File: src/rtl/tdm_demux.sv
// tdm_demux: receive-side TDM demultiplexer.
// A frame starts with an in_sof-flagged word in slot 0. Each following valid
// word fills the next channel register. Per-channel strobes mark each write,
// frame_done marks the last slot, and sync_err flags an early start of frame.
module tdm_demux #(
  parameter int NCH = 4,
  parameter int DW  = 8,
  localparam int SW = (NCH > 1) ? $clog2(NCH) : 1
) (
  input  logic              clk,
  input  logic              rst_n,
  input  logic              in_valid,
  input  logic              in_sof,
  input  logic [DW-1:0]     in_data,
  output logic [NCH*DW-1:0] out_data,
  output logic [NCH-1:0]    out_valid,
  output logic              frame_done,
  output logic              sync_err,
  output logic [SW-1:0]     slot,
  output logic              locked
);

  typedef enum logic {
    HUNT = 1'b0,
    RUN  = 1'b1
  } state_e;

  localparam logic [SW-1:0] LAST_SLOT = SW'(NCH - 1);

  state_e           state_q, state_d;
  logic [SW-1:0]    slot_q, slot_d;
  logic [NCH-1:0]   slot_hot;
  logic [NCH-1:0]   wr_en_d;
  logic [NCH-1:0]   out_valid_q;
  logic             frame_done_q, frame_done_d;
  logic             sync_err_q, sync_err_d;
  logic             locked_q;

  // One-hot decode of the current slot, used as the per-channel write select.
  for (genvar gi = 0; gi < NCH; gi++) begin : g_slot_hot
    assign slot_hot[gi] = (slot_q == SW'(gi));
  end

  // Next-state decode: which channel is written, where the slot pointer goes,
  // and which pulses fire for the word presented this cycle.
  always_comb begin
    state_d      = state_q;
    slot_d       = slot_q;
    wr_en_d      = '0;
    frame_done_d = 1'b0;
    sync_err_d   = 1'b0;
    if (in_valid) begin
      if (in_sof) begin
        // A start of frame always lands in channel 0; seen while still in
        // RUN it means the previous frame was cut short.
        wr_en_d[0] = 1'b1;
        sync_err_d = (state_q == RUN);
        if (NCH == 1) begin
          frame_done_d = 1'b1;
          state_d      = HUNT;
          slot_d       = '0;
        end else begin
          state_d = RUN;
          slot_d  = SW'(1);
        end
      end else if (state_q == RUN) begin
        wr_en_d = slot_hot;
        if (slot_q == LAST_SLOT) begin
          // Last slot closes the frame; the next one must begin with in_sof.
          frame_done_d = 1'b1;
          state_d      = HUNT;
          slot_d       = '0;
        end else begin
          slot_d = slot_q + SW'(1);
        end
      end
      // Words without in_sof while hunting are silently discarded.
    end
  end

  // Framing FSM with registered pulse and status outputs.
  always_ff @(posedge clk or negedge rst_n) begin
    if (!rst_n) begin
      state_q      <= HUNT;
      slot_q       <= '0;
      out_valid_q  <= '0;
      frame_done_q <= 1'b0;
      sync_err_q   <= 1'b0;
      locked_q     <= 1'b0;
    end else begin
      state_q      <= state_d;
      slot_q       <= slot_d;
      out_valid_q  <= wr_en_d;
      frame_done_q <= frame_done_d;
      sync_err_q   <= sync_err_d;
      locked_q     <= (state_d == RUN);
    end
  end

  // Per-channel holding registers; a channel only changes when it is written.
  for (genvar gi = 0; gi < NCH; gi++) begin : g_chan
    logic [DW-1:0] ch_q;

    // Capture the incoming word when this channel is selected.
    always_ff @(posedge clk or negedge rst_n) begin
      if (!rst_n) begin
        ch_q <= '0;
      end else if (wr_en_d[gi]) begin
        ch_q <= in_data;
      end
    end

    assign out_data[gi*DW +: DW] = ch_q;
  end

  assign out_valid  = out_valid_q;
  assign frame_done = frame_done_q;
  assign sync_err   = sync_err_q;
  assign slot       = slot_q;
  assign locked     = locked_q;

endmodule

File: config.mk
export PLATFORM = asap7
export DESIGN_NAME = tdm_demux
export DESIGN_NICKNAME = d
export VERILOG_FILES = /design/src/rtl/tdm_demux.sv
export SDC_FILE = /design/constraint.sdc
export NUM_CORES = 1
export LEC_CHECK = 0
export BUFFER_PORTS_ARGS = -buffer_cell BUFx2_ASAP7_75t_R
export CORE_AREA = 1 1 8.4 8.6
export CORNER = TC
export DETAILED_ROUTE_END_ITERATION = 12
export DIE_AREA = 0 0 9.4 9.6
export GPL_ROUTABILITY_DRIVEN = 1
export PLACE_DENSITY = 0.75
export SYNTH_ARGS = -nofsm -noshare
export SYNTH_HDL_FRONTEND = slang
export SYNTH_SLANG_ARGS = --single-unit
File: constraint.sdc
# times in ps, capacitances in fF
create_clock -name clk -period 210 [get_ports clk]
set_input_delay 21 -clock clk [delete_from_list [all_inputs] [get_ports clk]]
set_output_delay 21 -clock clk [all_outputs]
set_load 5 [all_outputs]
# After elaboration in Yosys (flattened, before gate mapping)
# Cells that the tools add are included.
# totals
latch_bits	0
in_bits	12
regBits	41
out_inout_bits	41
mem_bits_ro	0
ramBits	0
memories	0
wordCells	32
# classes
mux	16
n_div	0
multipliers	0
n_bitwise	0
n_shift	0
reduce_logical	3
magnitude_cmp	0
add_sub_neg	1
eq_ne	3
# ops
op	n
two-way mux 1 bit	10
two-way mux 4 bit	2
two-way mux 2 bit	3
equality test 2 bit (second input constant)	2
two-way mux 3 bit	1
adder 2 x 1 -> 2 bit (second input constant)	1
equality test 2 x 1 -> 1 bit (second input constant)	1
zero test 2 bit	1
AND reduction 2 bit	1
nonzero test 2 bit	1

# Longest topological paths before layout
# Gate-level depths: netlist of the first run.
# logic_depth
word_depth	5
depth_mapped	5
depth_no_buf	4

# Worst setup path after synthesis of the first run
# Ideal clock, no wire load.
# synth_timing
path_kind	reg2reg
startpoint	register slot_q[0] (netlist: slot[0])
endpoint	register g_chan[2].ch_q[1]
setup_ps	8.4
path_stages_with_launch	6
arrival_time_ps	215.7
path_buffers	1
path_slack_ps	-14.0
required_ps	201.6
synth_period_minus_slack_ps	224.0
path_cell_list	DFFASRHQNx1 INVx3 OR5x1 BUFx6f AND2x2 AO21x2
# synth_between
elab_chain_len	4
# synth_lines
item	line_no	source
from (decl)	31	logic [SW-1:0] slot_q, slot_d;
from (signal assigned)	92	slot_q <= slot_d;
equality test 2 bit	41	assign slot_hot[gi] = (slot_q == SW'(gi));
two-way mux 4 bit	66	end else if (state_q == RUN) begin
two-way mux 3 bit	53	if (in_sof) begin
two-way mux 4 bit	52	if (in_valid) begin
to (signal assigned)	109	ch_q <= in_data;
to (decl)	102	logic [DW-1:0] ch_q;
# Every way passes these cells.
# A chain may end at the register's enable or synchronous reset.

# Final worst setup path of the first run
# layout_timing
startpoint	register slot_q[0] (netlist: slot[0])
endpoint	register g_chan[2].ch_q[6]
# layout_between
elab_chain_len	4
# layout_lines
item	line_no	source
equality test 2 bit	41	
two-way mux 4 bit	66	
two-way mux 3 bit	53	
two-way mux 4 bit	52	
named net wr_en_d[2]	33	logic [NCH-1:0] wr_en_d;
# The timed path passes the listed nets, and every way through them passes these cells.

==> flow_metrics.tcl, run 1 <==
set metrics [dict create \
    run_status "finished, violations left" \
    failed_checks "negative setup slack" \
    gp_congestion 0.508 \
    end_kind "flop" \
    synthXorXnorAreaFrac 0 \
    fin_worst_skew_ps 4.57 \
    wl_m4_um 63 \
    dp_hpwl_um 381 \
    numClockSinks 40 \
    vias 1885 \
    synthArstFlopShare 1.00 \
    leakage_uw 0.0269 \
    final.setup.tns_ps -502 \
    ir_worst_vdd_mv 5.68 \
    fillCellCount 309 \
    grt_util_all_layers 0.0751 \
    wl_per_cell_um 1.54 \
    p_per_area_nw_per_um2 33100 \
    synth_warnings 1 \
    synthDistinctLibCells 22 \
    io_buffer_count 52 \
    clk_latency_ps 53 \
    io_pins 53 \
    power_frac_clock 0.108 \
    setup_viol 38 \
    clkTransAtPathRegs_ps 36 \
    final_net_count 306 \
    drv_slew 0 \
    synth_top_area_cell "DFFASRHQNx1" \
    drv_cap 0 \
    layout_commonest_cell "BUFx2" \
    p_sw_uw 480 \
    max_freq_mhz 4310 \
    fp.dieW_um 9.40 \
    fin_crit_ps 232 \
    num_antenna_cells 0 \
    grt_max_degree 41 \
    finalWirelength_um 538 \
    cts_buffer_depth 2 \
    synthFlopType "DFFASRHQNx1" \
    ys_seq_elements 40 \
    layout_common_cells "BUFx2 (67), DFFASRHQNx1 (40), TIEHIx1 (40)" \
    cts_buffers 5 \
    timing.final.ws_setup_ps -21.9 \
    yosysSeqAreaShare 0.602 \
    combPwrFrac 0.578 \
    cts_tree "built" \
    start_kind "flop" \
    design_area_sq_um 36.5 \
    switching_share 0.398 \
    yosys.area_share.adder 0 \
    path_class "reg -> reg" \
    synth_compound_area_frac 0.147 \
    dr.pass1.iters 2 \
    tightest_slew_ps 172 \
    synth_area_sq_um 25.2 \
    grt_overflow 0 \
    grt_pass1_wl_um 842 \
    wl_m2_um 188 \
    m3_length_um 266 \
    drc 0 \
    cts-root-buf "BUFx2" \
    placed_cell_area_sq_um 33.1 \
    arrival_ps 269 \
    die_h_um 9.60 \
    synth.area.top_cells "DFFASRHQNx1 (60%), AND2x2 (9.7%), AO21x1 (8.3%), INVx1 (6.6%), AO21x2 (2.4%)" \
    synth_comb_area_leader "compound AO/OA/AOI/OAI gates" \
    synth_top_area_frac 0.602 \
    pre_cts_ws_ps -9.84 \
    postRouteAntennaNets 0 \
    start_util 0.471 \
    rows 27 \
    syn_area_per_cell_sq_um 0.148 \
    cts_max_level 2 \
    syn2layout_area_growth_pct 44.7 \
    seq_power_share 0.314 \
    relSlewSlack 0.462 \
    first_global_vias 1801 \
    hold_viol 0 \
    drtIter0Drc 20 \
    drive_gt1_frac 0.492 \
    crit_required_ps 247 \
    power.internal_uw 726 \
    vias_per_cell 5.40 \
    die_area_sq_um 90.2 \
    critPathMaxFanout 9 \
    synthCells 170 \
    hp-class "in -> reg" \
    yosys.area_share.simple 0.146 \
    fin_crit_sh 1.10 \
    core_area_sq_um 53.5 \
    rsz0062_at_grt "yes" \
    totalPowerFinal_uw 1210 \
]
-- critical path: stages (launching register included) --
cell and delay (ps):
DFFASRHQNx1 84, INVx3 13, OR5x1 56, BUFx6f 27, INVx6 11, AO21x2 22
-- metrics by stage --
step	std cells	hold WS [ps]	util
3_3_place_gp	319	50.5	0.618
3_5_place_dp	319	50.5	0.618
2_1_floorplan	209	-0.163	-
5_1_grt	349	0.0693	0.681
4_1_cts	346	2.29	0.669
6_report	349	3.08	0.681
-- metal layers --
layer  track usage  vias up  part of all wire
M2           0.154     1027              0.35
M6               0        0                 0
M5          0.0234        0             0.037
M4          0.0347       26              0.12
M7               0        -                 0
M3           0.155      115              0.49
M1               -      717                 -
-- cell type report --
type / instances / area [sq um] / share of cell area
sequential: 40 / 15.2 / 0.416
multi-input combinational: 79 / 8.14 / 0.223
timing repair buffer: 82 / 6.71 / 0.184
inverter: 45 / 2.26 / 0.0620
tie: 40 / 1.75 / 0.0480
tap: 54 / 1.57 / 0.0432
clock buffer: 7 / 0.714 / 0.0196
timing repair inverter: 1 / 0.102 / 0.00280
clock inverter: 1 / 0.0729 / 0.00200
-- worst paths after layout --
| check | from | endpoint | slack, ps | cells after the start |
|---|---|---|---|---|
| max | slot[0] | g_chan[2].ch_q[6] | -22 | 5 |
| min | in_data[0] | g_chan[0].ch_q[0] | 3 | 3 |
| max reg2reg | slot[0] | g_chan[2].ch_q[6] | -22 | 5 |
| min reg2reg | g_chan[2].ch_q[4] | g_chan[2].ch_q[4] | 70 | 2 |
| max in group asynchronous | rst_n | g_chan[0].ch_q[1] | 164 | 2 |
| min in group asynchronous | rst_n | g_chan[2].ch_q[5] | 7 | 2 |
-- cell usage after synthesis, types with 3 or more instances --
cell type / instances
DFFASRHQNx1: 40
INVx1: 38
AND2x2: 28
AO21x1: 24
AO21x2: 6
OA21x2: 5
OR2x2: 4
BUFx3: 3
INVx2: 3
INVx3: 3
NAND2x1: 3
OR5x1: 3
-- cell families after synthesis --
logic type,after synthesis
AOI/OAI and AO/OA,38
and+or+nand+nor,41
DFF,40
buffers and inverters,50
other,1
-- sequential cells by signal, indices dropped and copies added, names as in the netlist --
name / count
frame_done: 1
sync_err: 1
slot: 2
locked: 1
g_chan.ch_q: 32
out_valid: 3
-- power groups by stage --
stage | Combinational (uW) | Sequential [uW] | Clock, uW
finish | 697 | 378 | 130
global route | 722 | 383 | 137
CTS | 678 | 378 | 131
detailed placement | 627 | 389 | 0
global placement | 622 | 388 | 0
floorplan | 472 | 382 | 0
-- timing repair --
action                                 in CTS  in global routing
hold buffers                               12                  2
endpoints found under the hold margin      70                  2
setup endpoints to repair                  35                 38
setup buffers                               5                  1
pin swaps                                   2                  2
resized for setup                          19                 10
cloned                                      2                  0
Power figures use the tool's default switching activity.
==> run 2: changes to the inputs <==
CORE_AREA = 1 1 11.6 11.8   (was 1 1 8.4 8.6)
DIE_AREA = 0 0 12.6 12.8   (was 0 0 9.4 9.6)
PLACE_DENSITY = 0.43   (was 0.75)
SKIP_CTS_REPAIR_TIMING = 1   (was not set)
==> run 2 against run 1 <==
- the flow still finishes with violations (negative setup slack)
- fmax up 1.0%
- wire length up 25%
- total power up 4.9%
- first-iteration DRC count up 20%
- critical endpoint is now g_chan[3].ch_q[7]
- largest cell class unchanged
- highest routed layer unchanged
==> flow_metrics.tcl, run 2 (synthesis results as in run 1) <==
set metrics [dict create \
    finalWirelength_um 670 \
    drv_slew 0 \
    numClockSinks 40 \
    cts_tree "built" \
    cts-root-buf "BUFx2" \
    fin_crit_ps 229 \
    vias_per_cell 5.03 \
    cts_buffers 5 \
    drc 0 \
    stdcell_count 392 \
    grt_max_degree 27 \
    arrival_ps 282 \
    fin_crit_sh 1.09 \
    totalPowerFinal_uw 1270 \
    gp_congestion 0.529 \
    leakage_uw 0.0297 \
    reg2reg_slack_ps -19 \
    timing.final.ws_setup_ps -19.5 \
    end_kind "flop" \
    placed_cells 346 \
    dr.pass1.iters 3 \
    max_freq_mhz 4360 \
    path_class "reg -> reg" \
    grt_util_all_layers 0.0465 \
    start_kind "flop" \
    grt_pass1_wl_um 921 \
    die_area_sq_um 161 \
    relSlewSlack 0.791 \
    core_area_sq_um 111 \
    layout_common_cells "BUFx2 (77), DFFASRHQNx1 (40), TIEHIx1 (40)" \
    final_net_count 325 \
    wl_per_cell_um 1.71 \
    io_buffer_count 52 \
    fillCellCount 585 \
    dp_hpwl_um 451 \
    die_h_um 12.8 \
    top_register "g_chan.ch_q" \
    rows 39 \
    drtIter0Drc 24 \
    largest_reg_flops 32 \
    run_status "finished, violations left" \
    rsz0062_at_grt "yes" \
    cts_buffer_depth 2 \
    drive_gt1_frac 0.522 \
    p_per_area_nw_per_um2 32100 \
    postRouteAntennaNets 0 \
    num_antenna_cells 0 \
    fp.dieW_um 12.6 \
    setup_viol 35 \
    syn2layout_area_growth_pct 56.2 \
    hp-class "in -> reg" \
    fin_worst_skew_ps 4.31 \
    grt_overflow 0 \
    ir_worst_vdd_mv 8.49 \
    start_util 0.227 \
    clk_latency_ps 54 \
    first_global_vias 1680 \
    clkTransAtPathRegs_ps 38 \
    pre_cts_ws_ps -20.1 \
    critPathMaxFanout 8 \
    io_pins 53 \
    hold_viol 0 \
    vias 1973 \
    tightest_slew_ps 66.9 \
    cts_max_level 2 \
    crit_required_ps 263 \
    drv_cap 0 \
    failed_checks "negative setup slack" \
    layout_commonest_cell "BUFx2" \
]
==> run 2: critical path, cell delays in order (launching register included) <==
cell         delay [ps]
DFFASRHQNx1          68
BUFx3                28
OR5x1                60
BUFx6f               30
AND2x4               21
AO21x1               21
==> run 2: where the power goes <==
part	switching, uW	internal [uW]
combinational	395	363
sequential	29.6	344
clock	76.3	58.1
total	501	765
==> run 2: metrics by stage <==
| step | cell area (sq um) | util | setup TNS (ps) | hold WS, ps |
|---|---|---|---|---|
| 2_1_floorplan | 27.4 | - | -132 | -0.163 |
| 3_3_place_gp | 34.2 | 0.309 | -246 | 32.4 |
| 3_5_place_dp | 34.2 | 0.309 | -302 | 32.7 |
| 4_1_cts | 35.0 | 0.316 | -547 | -34.1 |
| 5_1_grt | 39.4 | 0.355 | -649 | -0.0678 |
| 6_report | 39.4 | 0.355 | -454 | 2.74 |
==> run 2: layout make-up <==
type / count / area (sq um) / share of cell area
timing repair inverter: 3 / 0.248 / 0.00630
tie: 40 / 1.75 / 0.0444
sequential: 40 / 15.2 / 0.385
clock inverter: 1 / 0.0729 / 0.00185
clock buffer: 7 / 0.714 / 0.0181
inverter: 45 / 2.27 / 0.0578
multi-input combinational: 80 / 8.59 / 0.218
timing repair buffer: 98 / 8.28 / 0.210
tap: 78 / 2.27 / 0.0578
==> run 2: worst paths after layout <==
check	endpoint	startpoint	cells past startpoint
min in group asynchronous	g_chan[2].ch_q[1]	rst_n	4
max reg2reg	g_chan[3].ch_q[7]	slot[0]	5
min reg2reg	g_chan[3].ch_q[5]	g_chan[3].ch_q[5]	2
max	g_chan[3].ch_q[7]	slot[0]	5
min	g_chan[1].ch_q[0]	in_data[0]	3
max in group asynchronous	g_chan[3].ch_q[6]	rst_n	4
==> run 2: metal layers <==
metal	GRT usage	wire length [um]	vias to the layer above
M4	0.0182	44	31
M3	0.0879	312	89
M2	0.108	293	1095
M1	-	-	758
M6	0	0	0
M5	0.0143	20	0
M7	0	0	-
==> run 3: changes to the inputs <==
CORE_AREA = 1 1 8.4 8.6   (was 1 1 11.6 11.8)
DIE_AREA = 0 0 9.4 9.6   (was 0 0 12.6 12.8)
PLACE_DENSITY = 0.75   (was 0.43)
==> run 3 against run 2 <==
- the run still ends with negative setup slack unresolved
- wire length fell by 20%
- via count shrank 4.4%
- global-route usage up 2.4 points
- register-to-register slack got worse by 4 ps
- die area is 44% lower
- clock skew is 0.55 ps lower
- first-iteration DRC count shrank 71%
- sequential share of layout area is 3.2 points higher
- setup slack worse by 4.1 ps
- largest power group unchanged
- largest cell class unchanged
==> flow_metrics.tcl, run 3 (synthesis results as in run 1) <==
set metrics [dict create \
    drc 0 \
    r2r_cells 5 \
    path_cells "BUFx3 > OR5x1 > BUFx3 > AND2x4 > AO21x1" \
    io_buffer_count 52 \
    layout_commonest_cell "BUFx2" \
    postRouteAntennaNets 0 \
    multi_input_area_sq_um 8.30 \
    cts_max_level 2 \
    rows 27 \
    cts_buffers 5 \
    path_class "reg -> reg" \
    setup_viol 37 \
    clk_latency_ps 52 \
    drv_cap 0 \
    reg2reg_slack_ps -24 \
    worstReg2RegStart "locked" \
    hp-class "in -> reg" \
    holdPathEnd "g_chan[0].ch_q[0]" \
    max_stage_delay_ps 80 \
    relSlewSlack 0.462 \
    vias 1886 \
    worst_path_max_delay_cell "DFFASRHQNx1" \
    core_area_sq_um 53.5 \
    end_kind "flop" \
    leakage_uw 0.0263 \
    layout_common_cells "BUFx2 (68), DFFASRHQNx1 (40), TIEHIx1 (40)" \
    syn2layout_area_growth_pct 44.2 \
    gp_congestion 0.508 \
    hold_viol 0 \
    first_global_vias 1727 \
    dp_hpwl_um 381 \
    critical_path.reg2reg.endpoint "g_chan[1].ch_q[6]" \
    drv_slew 0 \
    finalWirelength_um 534 \
    clkTransAtPathRegs_ps 36 \
    critPathMaxFanout 6 \
    run_status "finished, violations left" \
    drtIter0Drc 7 \
    cts_tree "built" \
    ff_latch_area_sq_um 15.2 \
    die_h_um 9.60 \
    final_net_count 305 \
    hp-start "in_data[0]" \
    hold_ws_ps 3.17 \
    failed_checks "negative setup slack" \
    fillCellCount 295 \
    p_per_area_nw_per_um2 33000 \
    tightest_slew_ps 172 \
    startpoint "locked" \
    cts_buffer_depth 2 \
    start_kind "flop" \
    drive_gt1_frac 0.486 \
    grt_overflow 0 \
    fin_worst_skew_ps 3.76 \
    fp.dieW_um 9.40 \
    timing.final.ws_setup_ps -23.6 \
    vias_per_cell 5.42 \
    min_delay_path_depth 3 \
    crit_required_ps 260 \
    ir_worst_vdd_mv 5.82 \
    final.setup.tns_ps -520 \
    top_register "g_chan.ch_q" \
    stdcell_count 348 \
    start_util 0.471 \
    grt_pass1_wl_um 791 \
    grt_util_all_layers 0.0709 \
    largest_reg_flops 32 \
    fin_crit_ps 234 \
    cpMostUsedCell "BUFx3" \
    io_pins 53 \
    die_area_sq_um 90.2 \
    grt_max_degree 41 \
    fin_crit_sh 1.11 \
    max_freq_mhz 4280 \
    rsz0062_at_grt "yes" \
    arrival_ps 284 \
    wl_per_cell_um 1.53 \
    numClockSinks 40 \
    num_antenna_cells 0 \
    cts-root-buf "BUFx2" \
    dr.pass1.iters 3 \
    placed_cells 319 \
]
## run 3: changes by cell type in the layout (fill, tap and decap cells not counted), moves of 2 or more
cell | previous run | this run
INVx4 | 3 | 1
AND2x2 | 12 | 16
AND2x4 | 16 | 12
BUFx2 | 77 | 68
BUFx3 | 15 | 11
BUFx6f | 10 | 6
## run 3: worst max-delay path, delay by kind of cell, from the launching register on
kind | cells | cell delay (ps)
AOI/OAI and AO/OA | 1 | 22
buffers and inverters | 2 | 61
DFF | 1 | 80
and+or+nand+nor | 2 | 68
## run 3: through the flow
stage	utilization	power (uW)	area [sq um]	setup slack, ps
after floorplan	-	854	27.4	-13.5
after global placement	0.618	1010	33.1	-7.33
after detailed placement	0.618	1020	33.1	-9.84
after CTS	0.633	1140	33.9	-25.9
after global routing	0.679	1240	36.3	-26.6
final	0.679	1200	36.3	-23.6
## run 3: layout make-up
cell class / count / share of cell area
clock buffer: 7 / 0.0197
tie: 40 / 0.0481
sequential: 40 / 0.417
tap: 54 / 0.0433
timing repair inverter: 1 / 0.00241
inverter: 45 / 0.0622
timing repair buffer: 80 / 0.177
clock inverter: 1 / 0.00201
multi-input combinational: 80 / 0.228
## run 3: worst max path at each step
stage / endpoint
final: g_chan[1].ch_q[6]
after global routing: g_chan[1].ch_q[0]
after CTS: locked
after detailed placement: g_chan[1].ch_q[5]
after global placement: g_chan[1].ch_q[5]
after floorplan: g_chan[2].ch_q[1]
## run 3: metal layers
layer	vias up	global-route usage	share of wire	wire, um
M7	-	0	0	0
M6	0	0	0	0
M5	0	0.0234	0.036	19
M4	28	0.0342	0.12	65
M3	131	0.142	0.49	261
M2	1009	0.148	0.35	189
M1	718	-	-	-
## run 3: power breakdown
part	leakage [uW]	switching [uW]	total, uW	internal (uW)
registers	0.00674	36.5	381	344
logic	0.0186	371	689	318
clock network	0.000895	71.2	129	58.0
total	0.0263	478	1200	720
